### src/rtl/writeback_queue.sv
// writeback_queue: in-order result buffer feeding the register-file write port.
// Accepts ALU and load results, drops writes to r0, retires one entry per
// cycle through registered RegWre/WriteReg/WriteData, and exposes a
// per-register pending mask so decode can stall on queued results.
module writeback_queue #(
  parameter int DEPTH = 4,
  parameter int PTRW  = 2
) (
  input  logic            Clk,
  input  logic            Rst,
  input  logic            AluValid,
  input  logic [3:0]      AluReg,
  input  logic [15:0]     AluData,
  output logic            AluReady,
  input  logic            MemValid,
  input  logic [3:0]      MemReg,
  input  logic [15:0]     MemData,
  output logic            MemReady,
  input  logic            Hold,
  output logic            RegWre,
  output logic [3:0]      WriteReg,
  output logic [15:0]     WriteData,
  output logic [15:0]     Pending,
  output logic [PTRW:0]   Count
);

  localparam logic [PTRW:0] DepthCount = DEPTH;
  localparam logic [PTRW:0] OneSlot    = 1;
  localparam logic [PTRW:0] TwoSlots   = 2;

  logic [3:0]       entryReg   [DEPTH];
  logic [15:0]      entryData  [DEPTH];
  logic [DEPTH-1:0] entryValid;
  logic [PTRW-1:0]  headPtr;
  logic [PTRW-1:0]  tailPtr;
  logic [PTRW-1:0]  aluSlot;
  logic [PTRW:0]    freeSlots;
  logic [PTRW:0]    pushCount;
  logic             memPush;
  logic             aluPush;
  logic             doPop;

  // Free space comes from registered Count only, so a same-cycle pop never
  // creates room; the load path gets the last slot because it is older.
  assign freeSlots = DepthCount - Count;
  assign MemReady  = (freeSlots >= OneSlot);
  assign AluReady  = (freeSlots >= TwoSlots) || ((freeSlots >= OneSlot) && !MemValid);

  // Handshakes to r0 complete but never occupy a slot.
  assign memPush   = MemValid && MemReady && (MemReg != 4'd0);
  assign aluPush   = AluValid && AluReady && (AluReg != 4'd0);
  assign aluSlot   = tailPtr + PTRW'(memPush);
  assign pushCount = (PTRW+1)'(memPush) + (PTRW+1)'(aluPush);
  assign doPop     = (Count != '0) && !Hold;

  // Pointer, occupancy, valid-bit and output-stage state; the load entry is
  // placed ahead of the ALU entry when both arrive together.
  always_ff @(posedge Clk) begin
    if (Rst) begin
      headPtr    <= '0;
      tailPtr    <= '0;
      Count      <= '0;
      entryValid <= '0;
      RegWre     <= 1'b0;
      WriteReg   <= 4'd0;
      WriteData  <= 16'd0;
    end else begin
      if (doPop) begin
        RegWre              <= 1'b1;
        WriteReg            <= entryReg[headPtr];
        WriteData           <= entryData[headPtr];
        entryValid[headPtr] <= 1'b0;
        headPtr             <= headPtr + 1'b1;
      end else begin
        RegWre <= 1'b0;
      end
      if (memPush) begin
        entryValid[tailPtr] <= 1'b1;
      end
      if (aluPush) begin
        entryValid[aluSlot] <= 1'b1;
      end
      tailPtr <= tailPtr + PTRW'(pushCount);
      Count   <= Count + pushCount - (PTRW+1)'(doPop);
    end
  end

  // Entry payload storage; meaning is carried by entryValid so no reset needed.
  always_ff @(posedge Clk) begin
    if (memPush) begin
      entryReg[tailPtr]  <= MemReg;
      entryData[tailPtr] <= MemData;
    end
    if (aluPush) begin
      entryReg[aluSlot]  <= AluReg;
      entryData[aluSlot] <= AluData;
    end
  end

  // Pending mask: every valid queued destination plus the one being presented.
  always_comb begin
    Pending = 16'd0;
    for (int i = 0; i < DEPTH; i++) begin
      if (entryValid[i]) begin
        Pending[entryReg[i]] = 1'b1;
      end
    end
    if (RegWre) begin
      Pending[WriteReg] = 1'b1;
    end
  end

endmodule
### config.mk
export PLATFORM = ihp-sg13g2
export DESIGN_NAME = writeback_queue
export DESIGN_NICKNAME = d
export VERILOG_FILES = /design/src/rtl/writeback_queue.sv
export SDC_FILE = /design/constraint.sdc
export NUM_CORES = 1
export LEC_CHECK = 0
export ABC_CLOCK_PERIOD_IN_PS = 2800
export BUFFER_PORTS_ARGS = -buffer_cell sg13g2_buf_4
export CAP_MARGIN = 20
export CORE_ASPECT_RATIO = 0.9
export CORE_UTILIZATION = 50
export CTS_CLUSTER_SIZE = 6
export DETAILED_ROUTE_END_ITERATION = 10
export PLACE_DENSITY = 0.71
export REMOVE_ABC_BUFFERS = 1
export SLEW_MARGIN = 20
export SYNTH_ARGS = -nofsm -noshare
export SYNTH_HDL_FRONTEND = slang
export SYNTH_SLANG_ARGS = --single-unit
### constraint.sdc
create_clock -name Clk -period 2.8 [get_ports Clk]
set_input_delay 0.14 -clock Clk [delete_from_list [all_inputs] [get_ports Clk]]
set_output_delay 0.14 -clock Clk [all_outputs]
set_load 0.02 [all_outputs]
* Word level (Yosys, flattened, before mapping) *
Memories as Yosys holds them, arrays and structs flattened. A register that Yosys moved wholly into a read port is not among the register bits.
Index checks and enable logic that the tools add are counted.

storage, ports and cells
  register bits = 12
  memory bits (writable) = 80
  input bits = 45
  logic and storage cells = 91
  memories kept = 2

memory list
  name       words  width  read ports  clocked after memory_dff  wr ports  RTL line  text
  entryData  4      16     1           1                         2         32        logic [15:0] entryData [DEPTH];
  entryReg   4      4      5           1                         2         31        logic [3:0] entryReg [DEPTH];

operators by class
  add/sub/neg operators = 7
  magnitude comparators = 18
  muxes and demuxes = 31
  bitwise gates (word level) = 8
  reduce and logical (&&, ||, !) cells = 20

operators with widths
  kind                                                                number
  two-way mux 16 bit                                                  5
  bitwise OR 16 bit                                                   4
  less-than comparator 4 x 5 -> 1 bit (second input constant)         5
  demux 1 bit (select 4 bit)                                          5
  greater-or-equal comparator 4 x 1 -> 1 bit (second input constant)  5
  two-way mux 4 bit                                                   5
  logical AND 1 bit                                                   14
  two-way mux 1 bit                                                   13
  less-than comparator 2 x 3 -> 1 bit (second input constant)         3
  bitwise OR 4 bit                                                    2
  nonzero test 4 bit                                                  2
  demux 1 bit (select 2 bit)                                          3
  greater-or-equal comparator 2 x 1 -> 1 bit (second input constant)  3
  bitwise AND 4 bit                                                   1
  inverter 4 bit                                                      1
  adder 3 x 2 -> 3 bit                                                1
  greater-or-equal comparator 3 x 1 -> 1 bit (second input constant)  1
  greater-or-equal comparator 3 x 2 -> 1 bit (second input constant)  1
  nonzero test 3 bit                                                  1
  subtractor 3 x 1 -> 3 bit                                           1
  subtractor 3 bit (first input constant)                             1
  adder 1 x 1 -> 2 bit                                                1
  adder 2 x 1 -> 2 bit                                                1
  adder 2 x 1 -> 2 bit (second input constant)                        1
  3 further kinds                                                     4

* Longest topological paths before layout *
Gate-level depths: netlist (run 1).
An unclocked memory read counts as a cell.

  depth in word-level cells = 14
  gate-level depth with buffers = 11
  depth with buffers taken out = 6

* Least setup slack after synthesis (run 1) *
No wires, ideal clock.

  path kind = reg2reg
  start = register Count[0]
  end = memory entryReg[3][2]
  setup time = 0.123 ns
  data arrival time = 1.365 ns
  path slack = 1.312 ns
  cell stages (with the launch flop) = 10
  buffers on the path = 3
  clock period less this slack = 1.488 ns
  path through = dfrbpq_1 > buf_16 > nor2_2 > a221oi_1 > buf_4 > xnor2_1 > nor3_2 > buf_4 > mux2_1 > mux2_2

RTL lines
  element                 RTL line  text
  from (decl)             24        output logic [PTRW:0] Count
  from (signal assigned)  84        Count <= Count + pushCount - (PTRW+1)'(doPop);
  to (decl)               31

==> summary.md, run 1 <==
| Metric | Value |
|---|---|
| Power per cell area | `about 490 nW/um^2` |
| # diodes | `0` |
| Die X-Extent | `198 um` |
| Failing checks | `max-fanout violations` |
| GRT overflow | `0` |
| Num rows | `38` |
| Clock transition at the registers of the reported paths | `about 0.030 ns` |
| Synth-to-layout area growth | `20.4%` |
| GRT Util Overall | `about a tenth` |
| Clock buffer count from CTS | `17` |
| Vias in the first global route | `approximately 5,800` |
| Crit path time final | `2.23 ns` |
| DIE AREA | `between 30,000 and 40,000 um^2` |
| Critical-path top delay cell | `nor3_2` |
| Max-fanout violation count | `1` |
| Dpl hpwl | `20,100 um` |
| Synth Register Bits | `112` |
| Residual DRC | `0` |
| Number of nets with antenna violations after routing | `0` |
| Crit path launch type | `flip-flop` |
| Initial DRC Count | `~290` |
| Largest net degree at the start of global routing | `17` |
| Final nets | `912` |
| Via/cell ratio | `approximately 6.3` |
| Max FO, Critical Path | `8` |
| Switching share of power | `27.5%` |
| Internal power | `0.00511 W` |
| Core region area | `23,300 um^2` |
| I/O pin cnt | `just under 90` |
| Vias post-DR | `~5,500` |
| Sequential area share after synthesis | `a little under half` |
| Avg Cell Area, Syn | `about 18 um^2` |
| CP delay by family, top | `simple AND/OR/NAND/NOR gates` |
| Antenna violations before repair | `0` |
| Hold Buf Count CTS | `1` |
| Max frequency | `~450 MHz` |
| Psw | `between 0.0015 and 0.002 W` |
| Mapped Cells | `approximately 660` |
| Global-route wire length before repair | `40,100 um` |
| PostCTS Resize Cnt | `0` |
| Setup ws final | `roughly 0.57 ns` |
| Setup Fix Bufs, Post-CTS | `0` |
| Fin Clk Skew | `~0.015 ns` |
| Worst slew pin tran | `roughly 0.45 ns` |
| CTS tree | `built` |
| Height of the die | `182 um` |
| Number of cells on the critical path | `8` |
| CTS Root Cell | `buf_8` |
| Final setup vio count | `0` |
| Max_cap viols | `0` |
| Initial Util | `~51%` |
| Comb pwr share | `around a third` |
| Main synth FF type | `dfrbpq_1` |
| Worst setup EP type | `flip-flop` |
| Clock sink count | `approximately 110` |
| Yosys cell types | `41` |
| Synthesized area | `between 10,000 and 15,000 um^2` |
| Clock insertion delay at the later pin of the skew report | `approximately 0.31 ns` |
| Wire length per cell | `roughly 30 um` |
| Pleak | `roughly 650 nW` |
| Worst Hold Path Cells | `3` |
| PortBufs | `86` |
| Peak VDD IR | `18.5 mV` |
| Dpl ws | `approximately 0.6 ns` |
| Pre-antenna DRT Iters | `4` |
| Clock tree buffer depth | `2` |
| Reg power frac | `50.0%` |
| Setup TNS | `0 ns` |
| Worst path bufs/invs | `2` |
| Period utilization | `around four fifths` |
| Share of cells above drive strength 1 | `13.8%` |
| Post-Route WL | `approximately 26,000 um` |
| Data arrival time of the worst path | `roughly 2.4 ns` |
| Yosys warning count | `1` |
| Clock network fraction of design power | `about 19%` |
| Slew Viols, Final | `0` |
| Total chip power | `0.00706 W` |
| Critical path required time | `2.98 ns` |
| Placer Congestion | `a little over 0.5` |
| Number of H-tree levels | `4` |
| Slew headroom | `81.9%` |
| Critical Setup Path Class | `flip-flop to flip-flop` |
| CP peak stage delay | `0.43 ns` |
| # Taps | `0` |
| Status | `finished with violations` |
| RSZ-0062 raised after global routing | `no` |
| CP cell instances | `buf_1 -> nor2_2 -> a22oi_1 -> nand2_2 -> nor3_2 -> buf_1 -> mux2_1 -> mux2_1` |
| Commonest non-fill, non-tap cells in the layout | `112 x dfrbpq_1, 112 x tiehi, 86 x buf_4` |
| Worst R2R Path Depth | `8` |
| Worst Hold Class | `input port to flip-flop` |
| Hold Violations, Final | `0` |
-- cell type report --
cell class	instances	area (um^2)
Timing Repair Buffer	135	1610
Clock buffer	17	749
Sequential cell	112	5490
Multi-Input combinational cell	444	5480
Tie cell	112	813
Inverter	45	247
Fill cell	1201	8910
-- through the flow --
step                      area (um^2)  utilization, %  hold WS, ns  std cells
after CTS                       14400            61.8       0.0267        865
after detailed placement        13600            58.5        0.289        847
after global placement          13600            58.5        0.288        847
after floorplan                 12000               -        0.193        713
final                           14400            61.8       0.0484        865
after global routing            14400            61.8       0.0135        865
-- power by group through the flow --
| stage | Combinational, W | Clock [W] | Sequential, W |
|---|---|---|---|
| 6_report | 0.00222 | 0.00131 | 0.00353 |
| 5_1_grt | 0.00244 | 0.00139 | 0.00359 |
| 4_1_cts | 0.00223 | 0.00132 | 0.00353 |
| 3_5_place_dp | 0.00221 | 0 | 0.00355 |
| 3_3_place_gp | 0.00216 | 0 | 0.00352 |
| 2_1_floorplan | 0.00140 | 0 | 0.00352 |
-- path summary, 6_finish.rpt --
kind                        startpoint  slack (ns)                   endpoint
max                Count[0]$_SDFF_PP0_        0.57  entryData[1][4]$_DFFE_PP_
max reg2reg        Count[0]$_SDFF_PP0_        0.57  entryData[1][4]$_DFFE_PP_
min                         MemData[4]        0.05  entryData[0][4]$_DFFE_PP_
min reg2reg  WriteData[2]$_SDFFE_PP0P_        0.30  WriteData[2]$_SDFFE_PP0P_
-- worst reg2reg max path: stages, from the launching register on --
cell	delay, ns
dfrbpq_1	0.19
buf_1	0.17
nor2_2	0.09
a22oi_1	0.29
nand2_2	0.26
nor3_2	0.43
buf_1	0.35
mux2_1	0.23
mux2_1	0.11
-- flip-flops by register name, summed over array words and instances (netlist names), 2 cells and up --
name	count
Count	3
WriteData	16
WriteReg	4
entryData	64
entryReg	16
entryValid	4
headPtr	2
tailPtr	2
-- synth_stat cells, types with 2 or more instances --
| cell type | count | area (um^2) |
|---|---|---|
| a21o_1 | 5 | 63.5 |
| a21oi_1 | 29 | 263 |
| a21oi_2 | 2 | 29.0 |
| a221oi_1 | 4 | 58.1 |
| a22oi_1 | 74 | 803 |
| and2_1 | 14 | 127 |
| and3_1 | 4 | 50.8 |
| buf_1 | 27 | 196 |
| buf_16 | 3 | 136 |
| buf_2 | 5 | 45.4 |
| buf_4 | 11 | 160 |
| buf_8 | 8 | 189 |
| dfrbpq_1 | 112 | 5490 |
| inv_1 | 44 | 240 |
| mux2_1 | 80 | 1450 |
| mux4_1 | 20 | 762 |
| nand2_1 | 61 | 443 |
| nand2b_1 | 2 | 18.1 |
| nand3_1 | 23 | 209 |
| nand4_1 | 2 | 21.8 |
| nor2_1 | 31 | 225 |
| nor2_2 | 4 | 43.5 |
| nor2b_1 | 16 | 145 |
| nor3_1 | 4 | 36.3 |
| nor3_2 | 2 | 32.7 |
| nor4_1 | 3 | 32.7 |
| o21ai_1 | 46 | 417 |
| or2_1 | 3 | 27.2 |
| xnor2_1 | 5 | 72.6 |
-- cell families (layout without fill, tap and decap cells) --
kind of cell / after synthesis / count (layout) / share of synthesized area [%]
AO/OA/AOI/OAI: 161 / 161 / 13.8
XOR/XNOR: 6 / 6 / 0.729
buffers and inverters: 99 / 197 / 8.14
flip-flops: 112 / 112 / 45.9
multiplexers: 101 / 101 / 18.7
other: 1 / 112 / 0.0607
AND/OR/NAND/NOR: 176 / 176 / 12.7
-- layer usage --
layer   global-route usage, %  wire, um
Metal5                      0         0
Metal2                   23.7     13200
Metal3                   15.8     11500
Metal4                  0.147       777
Power figures use the tool's default switching activity.
==> run 2, diff against run 1 <==
--- a/config.mk
+++ b/config.mk
@@ -5,7 +5,7 @@
 export SDC_FILE = /design/constraint.sdc
 export NUM_CORES = 1
 export LEC_CHECK = 0
-export ABC_CLOCK_PERIOD_IN_PS = 2800
+export ABC_CLOCK_PERIOD_IN_PS = 2100
 export BUFFER_PORTS_ARGS = -buffer_cell sg13g2_buf_4
 export CAP_MARGIN = 20
 export CORE_ASPECT_RATIO = 0.9
==> constraint.sdc (replaced) <==
create_clock -name Clk -period 2.1 [get_ports Clk]
set_input_delay 0.105 -clock Clk [delete_from_list [all_inputs] [get_ports Clk]]
set_output_delay 0.105 -clock Clk [all_outputs]
set_load 0.02 [all_outputs]
==> run 2 against run 1 <==
Net effect:
- the flow still finishes with violations (max-fanout violations)
- largest power group unchanged
- clock-buffer cell count is the same
- worst hold slack lost 0.027 ns
- flip-flop and latch count is the same
- via count grew 2.7%
==> summary.md, run 2 (synthesis gave the netlist of run 1 again) <==
| Metric | Value |
|---|---|
| Data arrival time of the worst path | `2.03 ns (-0.38 ns)` |
| Core region area | `23,300 um^2 (unchanged)` |
| Critical Setup Path Class | `flip-flop to flip-flop` |
| Global-route wire length before repair | `40,400 um (+0.83%)` |
| Antenna violations before repair | `0 (unchanged)` |
| Setup TNS | `0 ns (unchanged)` |
| Dpl ws | `0.248 ns (-0.353 ns)` |
| Clock sink count | `112 (unchanged)` |
| Clock buffer count from CTS | `17 (unchanged)` |
| # Taps | `0 (unchanged)` |
| Crit path launch type | `flip-flop` |
| Crit path time final | `1.85 ns (-0.373 ns)` |
| Clock transition at the registers of the reported paths | `0.03 ns (about the same)` |
| Worst slew pin tran | `0.464 ns (+0.0118 ns)` |
| Hold Violations, Final | `0 (unchanged)` |
| Worst Hold Path Cells | `3 (unchanged)` |
| Synth-to-layout area growth | `21.8%` |
| Status | `finished with violations` |
| Largest net degree at the start of global routing | `17 (unchanged)` |
| Critical path required time | `2.28 ns (-0.70 ns)` |
| Commonest non-fill, non-tap cells in the layout | `112 x dfrbpq_1, 112 x tiehi, 87 x buf_4` |
| Via/cell ratio | `6.42 (+1.4%)` |
| Fill cells | `1,177 (-2.0%)` |
| Max-fanout violation count | `1 (unchanged)` |
| Max FO, Critical Path | `8 (unchanged)` |
| Post-Route WL | `25,700 um (+0.71%)` |
| Final setup vio count | `0 (unchanged)` |
| GRT overflow | `0 (unchanged)` |
| Share of cells above drive strength 1 | `14.4% (+0.63 points)` |
| I/O pin cnt | `87 (unchanged)` |
| Max frequency | `539 MHz (+20%)` |
| Worst setup EP type | `flip-flop` |
| Largest register FFs | `64 (unchanged)` |
| Wire length per cell | `29.4 um (-0.56%)` |
| Clock insertion delay at the later pin of the skew report | `0.30 ns (about the same)` |
| Peak VDD IR | `11.5 mV (-38%)` |
| Placer Congestion | `0.508 (-1.6%)` |
| Initial Util | `51.3% (unchanged)` |
| Max_cap viols | `0 (unchanged)` |
| CTS tree | `built` |
| Largest regs | `entryData: 64 flops, WriteData: 16 flops, entryReg: 16 flops` |
| Vias post-DR | `5,624 (+2.7%)` |
| Final nets | `923 (+1.2%)` |
| Setup ws final | `0.246 ns (-0.327 ns)` |
| Slew headroom | `81.5% (-0.47 points)` |
| Post-Route Hold Slack | `0.0210 ns (-0.0274 ns)` |
| Height of the die | `182 um (unchanged)` |
| RSZ-0062 raised after global routing | `no` |
| DIE AREA | `36,000 um^2 (unchanged)` |
| Number of nets with antenna violations after routing | `0 (unchanged)` |
| Fin Clk Skew | `0.00694 ns (-0.00814 ns)` |
| Power per cell area | `649 nW/um^2 (+32%)` |
| Pre-antenna DRT Iters | `4 (unchanged)` |
| Dpl hpwl | `20,100 um (+0.23%)` |
| PortBufs | `86 (unchanged)` |
| GRT Util Overall | `9.77% (+0.057 points)` |
| CTS Root Cell | `buf_8` |
| Slew Viols, Final | `0 (unchanged)` |
| Clock tree buffer depth | `2 (unchanged)` |
| Worst R2R Path Depth | `8 (unchanged)` |
| Pleak | `644 nW (-0.19%)` |
| Die X-Extent | `198 um (unchanged)` |
| Vias in the first global route | `5,891 (+2.4%)` |
| Initial DRC Count | `293 (+1.4%)` |
| Number of H-tree levels | `4 (unchanged)` |
| Num rows | `38 (unchanged)` |
| Failing checks | `max-fanout violations` |
| Top reg by flops | `entryData` |
| Period utilization | `88.3% (+8.7 points)` |
| Worst Hold Class | `input port to flip-flop` |
| Residual DRC | `0 (unchanged)` |
| # diodes | `0 (unchanged)` |
run 2: cell count changes in the layout (fill, tap and decap cells not counted), sizes merged:
cell / delta
dlygate4sd3: +5
buf: +6
run 2: metrics by stage:
step	area, um^2	util [%]	cells	power, W
floorplan	12000	-	713	0.00656
global placement	13700	58.8	853	0.00760
detailed placement	13700	58.8	853	0.00771
CTS	14500	62.3	874	0.00947
global route	14500	62.4	876	0.00992
finish	14500	62.4	876	0.00945
run 2: path summary, 6_finish.rpt:
path                                  start                          to  slack, ns
hold reg to reg   WriteData[8]$_SDFFE_PP0P_   WriteData[8]$_SDFFE_PP0P_       0.30
setup reg to reg        Count[0]$_SDFF_PP0_    entryReg[3][1]$_DFFE_PP_       0.25
setup / recovery        Count[0]$_SDFF_PP0_    entryReg[3][1]$_DFFE_PP_       0.25
hold / removal                  MemData[14]  entryData[2][14]$_DFFE_PP_       0.02
run 2: area by class of cell:
type | count | area (um^2) | share of cell area (%)
flip-flops and latches | 112 | 5490 | 37.7
multi-input cells | 444 | 5480 | 37.7
repair buffers | 146 | 1770 | 12.2
tie cells | 112 | 813 | 5.59
clock buffers | 17 | 749 | 5.15
inverters | 45 | 247 | 1.70
run 2: metal layers:
| metal | global-route usage, % | up-vias | wire (um) |
|---|---|---|---|
| Metal4 | 0.122 | 0 | 1320 |
| Metal1 | - | 2783 | - |
| Metal2 | 23.5 | 2594 | 12500 |
| Metal3 | 16.2 | 247 | 11900 |
| Metal5 | 0 | - | 0 |
run 2: power by group:
part,internal [W],switching [W]
Combinational,0.00148,0.00151
Sequential,0.00423,0.000487
Clock,0.00114,0.000600
Total,0.00685,0.00259
run 2: what timing repair did:
action,4_1_cts,5_1_grt
setup buffers,0,0
hold buffers,4,2
resized for setup,0,0
endpoints found under the hold margin,7,3
run 2: critical path, stage by stage (launching register included):
cell,delay [ns]
dfrbpq_1,0.18
buf_1,0.15
and2_1,0.12
a22oi_1,0.12
nand2_2,0.18
nor3_2,0.30
buf_1,0.33
mux2_1,0.23
mux2_1,0.12
==> run 3, diff against run 2 <==
--- a/config.mk
+++ b/config.mk
@@ -12,6 +12,8 @@
 export CORE_UTILIZATION = 50
 export CTS_CLUSTER_SIZE = 6
 export DETAILED_ROUTE_END_ITERATION = 10
+export GPL_TIMING_DRIVEN = 0
+export HOLD_SLACK_MARGIN = 0.03
 export PLACE_DENSITY = 0.71
 export REMOVE_ABC_BUFFERS = 1
 export SLEW_MARGIN = 20
==> constraint.sdc (replaced) <==
create_clock -name Clk -period 2.1 [get_ports Clk]
set_input_delay 0.525 -clock Clk [delete_from_list [all_inputs] [get_ports Clk]]
set_output_delay 0.525 -clock Clk [all_outputs]
set_load 0.02 [all_outputs]
==> run 3 against run 2 <==
Net effect:
- the run still ends with max-fanout violations unresolved
- sequential power fell by 1%
- wire length grew 9.2%
- flip-flop and latch count is the same
- cell count shrank 0.46%
- clock-buffer cell count unchanged
- sequential share of layout area increased by 0.12 points
- first-iteration DRC count up 6.5%
- non-clock buffer count fell by 4
- via count is 2.9% higher
- critical path type is now input port to flip-flop
- critical endpoint is now entryData[2][6]$_DFFE_PP_
==> summary.md, run 3 (synthesis gave the netlist of run 1 again) <==
| Metric | Value |
|---|---|
| Status | `finished with violations` |
| Failing checks | `max-fanout violations` |
| Largest register FFs | `64 (unchanged)` |
| PortBufs | `86 (unchanged)` |
| Pleak | `652 nW (+1.2%)` |
| Switching share of power | `28.1% (+0.62 points)` |
| CP cell instances | `buf_4 -> nor4_1 -> nor2_2 -> nand2_2 -> a21oi_1 -> buf_2 -> buf_2 -> or2_2 -> buf_2 -> o21ai_1` |
| Initial Util | `51.3% (unchanged)` |
| Routed Metal4 length | `1900 um (+44%)` |
| Largest net degree at the start of global routing | `17 (unchanged)` |
| Initial DRC Count | `312 (+6.5%)` |
| CP delay by family, top | `simple AND/OR/NAND/NOR gates` |
| Power per cell area | `659 nW/um^2 (+1.4%)` |
| # diodes | `0 (unchanged)` |
| Hold Buf Count CTS | `0 (-4)` |
| Metal2 wire length | `13,700 um (+9.4%)` |
| Crit path time final | `1.99 ns (+0.139 ns)` |
| Period utilization | `94.9% (+6.6 points)` |
| Largest regs | `entryData: 64 flops, WriteData: 16 flops, entryReg: 16 flops` |
| CTS tree | `built` |
| Height of the die | `182 um (unchanged)` |
| DIE AREA | `36,000 um^2 (unchanged)` |
| Fin area | `14,500 um^2 (-0.32%)` |
| Setup TNS | `0 ns (unchanged)` |
| Peak VDD IR | `9.11 mV (-21%)` |
| Worst slew pin tran | `0.460 ns (-0.00457 ns)` |
| Fin Clk Skew | `0.00451 ns (-0.00243 ns)` |
| Number of H-tree levels | `4 (unchanged)` |
| Most frequent CP cell | `buf_2` |
| WL Metal3 | `12,500 um (+4.8%)` |
| Vias in the first global route | `5,812 (-1.3%)` |
| Commonest non-fill, non-tap cells in the layout | `112 x dfrbpq_1, 112 x tiehi, 92 x buf_4` |
| Share of cells above drive strength 1 | `15.9% (+1.6 points)` |
| Clock tree buffer depth | `2 (unchanged)` |
| Worst Hold Class | `flip-flop to flip-flop` |
| Fill cells | `1,156 (-1.8%)` |
| GRT overflow | `0 (unchanged)` |
| RSZ-0062 raised after global routing | `no` |
| Max FO, Critical Path | `8 (unchanged)` |
| CTS Root Cell | `buf_8` |
| Clock transition at the registers of the reported paths | `0.03 ns (about the same)` |
| Dpl hpwl | `21,500 um (+6.7%)` |
| CP peak stage delay | `0.35 ns (+0.02 ns)` |
| Via/cell ratio | `6.64 (+3.4%)` |
| Vias post-DR | `5,787 (+2.9%)` |
| Internal power | `0.00687 W (+0.24%)` |
| Residual DRC | `0 (unchanged)` |
| Non-Filler Instances | `872 (-0.46%)` |
| Most Crowded Layer GR | `Metal2` |
| Hold Violations, Final | `0 (unchanged)` |
| Total chip power | `0.00955 W (+1.1%)` |
| Critical Setup Path Class | `input port to flip-flop` |
| Worst setup EP type | `flip-flop` |
| I/O pin cnt | `87 (unchanged)` |
| Antenna violations before repair | `0 (unchanged)` |
| Clock network fraction of design power | `18.2% (-0.2 points)` |
| Synth-to-layout area growth | `21.4%` |
| Pre-antenna DRT Iters | `5 (+1)` |
| Die X-Extent | `198 um (unchanged)` |
| Final nets | `919 (-0.43%)` |
| Num rows | `38 (unchanged)` |
| Clock buffer count from CTS | `17 (unchanged)` |
| Critical-path top delay cell | `nor4_1` |
| Slew Viols, Final | `0 (unchanged)` |
| Top reg by flops | `entryData` |
| Data arrival time of the worst path | `2.16 ns (+0.13 ns)` |
| Metal2 GRT Util | `25.4% (+1.9 points)` |
| Slew headroom | `81.7% (+0.18 points)` |
| # Taps | `0 (unchanged)` |
| Post-Route WL | `28,100 um (+9.2%)` |
| Util after Layout | `62.2% (-0.20 points)` |
| Max frequency | `502 MHz (-7.0%)` |
| Placer Congestion | `0.514 (+1.2%)` |
| Core region area | `23,300 um^2 (unchanged)` |
| Global-route wire length before repair | `42,600 um (+5.4%)` |
| Wire length per cell | `32.2 um (+9.7%)` |
| Clock insertion delay at the later pin of the skew report | `0.30 ns (about the same)` |
| Clock sink count | `112 (unchanged)` |
| Final setup vio count | `0 (unchanged)` |
| Reg power frac | `48.8% (-1.1 points)` |
| Placed Area | `13,700 um^2 (about the same)` |
| Critical path required time | `2.26 ns (-0.02 ns)` |
| Max-fanout violation count | `1 (unchanged)` |
| GRT Util Overall | `10.5% (+0.68 points)` |
| Comb pwr share | `33.0% (+1.3 points)` |
| Worst path bufs/invs | `4 (+2)` |
| Dpl cells | `857 (+0.47%)` |
| Psw | `0.00268 W (+3.4%)` |
| Max_cap viols | `0 (unchanged)` |
| Crit path launch type | `input port` |
| GRT Metal4 Usage | `0.440% (+0.32 points)` |
| Number of nets with antenna violations after routing | `0 (unchanged)` |
| Routing usage on Metal3 | `16.9% (+0.70 points)` |
-- run 3: final cells by class --
type	instances	area, um^2	area share (%)
inverters	45	247	1.70
clock buffers	17	749	5.17
repair buffers	142	1720	11.9
multi-input cells	444	5490	37.8
tie cells	112	813	5.60
flip-flops and latches	112	5490	37.8
-- run 3: path summary, 6_finish.rpt --
check	to	slack, ns	cells past startpoint	from
max	entryData[2][6]$_DFFE_PP_	0.11	10	AluReg[0]
min	WriteData[12]$_SDFFE_PP0P_	0.30	2	WriteData[12]$_SDFFE_PP0P_
max reg2reg	entryData[0][7]$_DFFE_PP_	0.12	11	Count[0]$_SDFF_PP0_
min reg2reg	WriteData[12]$_SDFFE_PP0P_	0.30	2	WriteData[12]$_SDFFE_PP0P_
-- run 3: timing repair --
action                     4_1_cts  5_1_grt
hold endpoints to repair         0        0
setup endpoints to repair       73       66
resized for setup               18        8
setup buffers                    2        0
pin swaps                        2        0
-- run 3: worst reg2reg max path, delay by kind of cell, from the launching register on --
family | cells | stage delay [ns]
compound gates | 3 | 0.40
simple gates | 3 | 0.34
flops | 1 | 0.19
buf+inv | 5 | 0.94
-- run 3: per-layer routing --
metal | up-vias | share of wire [%]
Metal4 | 6 | 6.8
Metal5 | - | 0.20
Metal3 | 318 | 44
Metal1 | 2778 | -
Metal2 | 2685 | 49
-- run 3: power groups by stage --
stage                     clock network (W)  logic [W]  registers [W]
final                               0.00174    0.00315        0.00466
after global routing                0.00184    0.00340        0.00475
after CTS                           0.00176    0.00312        0.00466
after detailed placement                  0    0.00307        0.00469
after global placement                    0    0.00274        0.00477
after floorplan                           0    0.00187        0.00469
-- run 3: stage by stage --
step | hold slack, ns | worst slack [ns]
floorplan | 0.278 | -0.273
global placement | 0.288 | -1.21
global route | 0.318 | 0.00887
CTS | 0.302 | 0.0156
finish | 0.300 | 0.107
detailed placement | 0.292 | -0.566
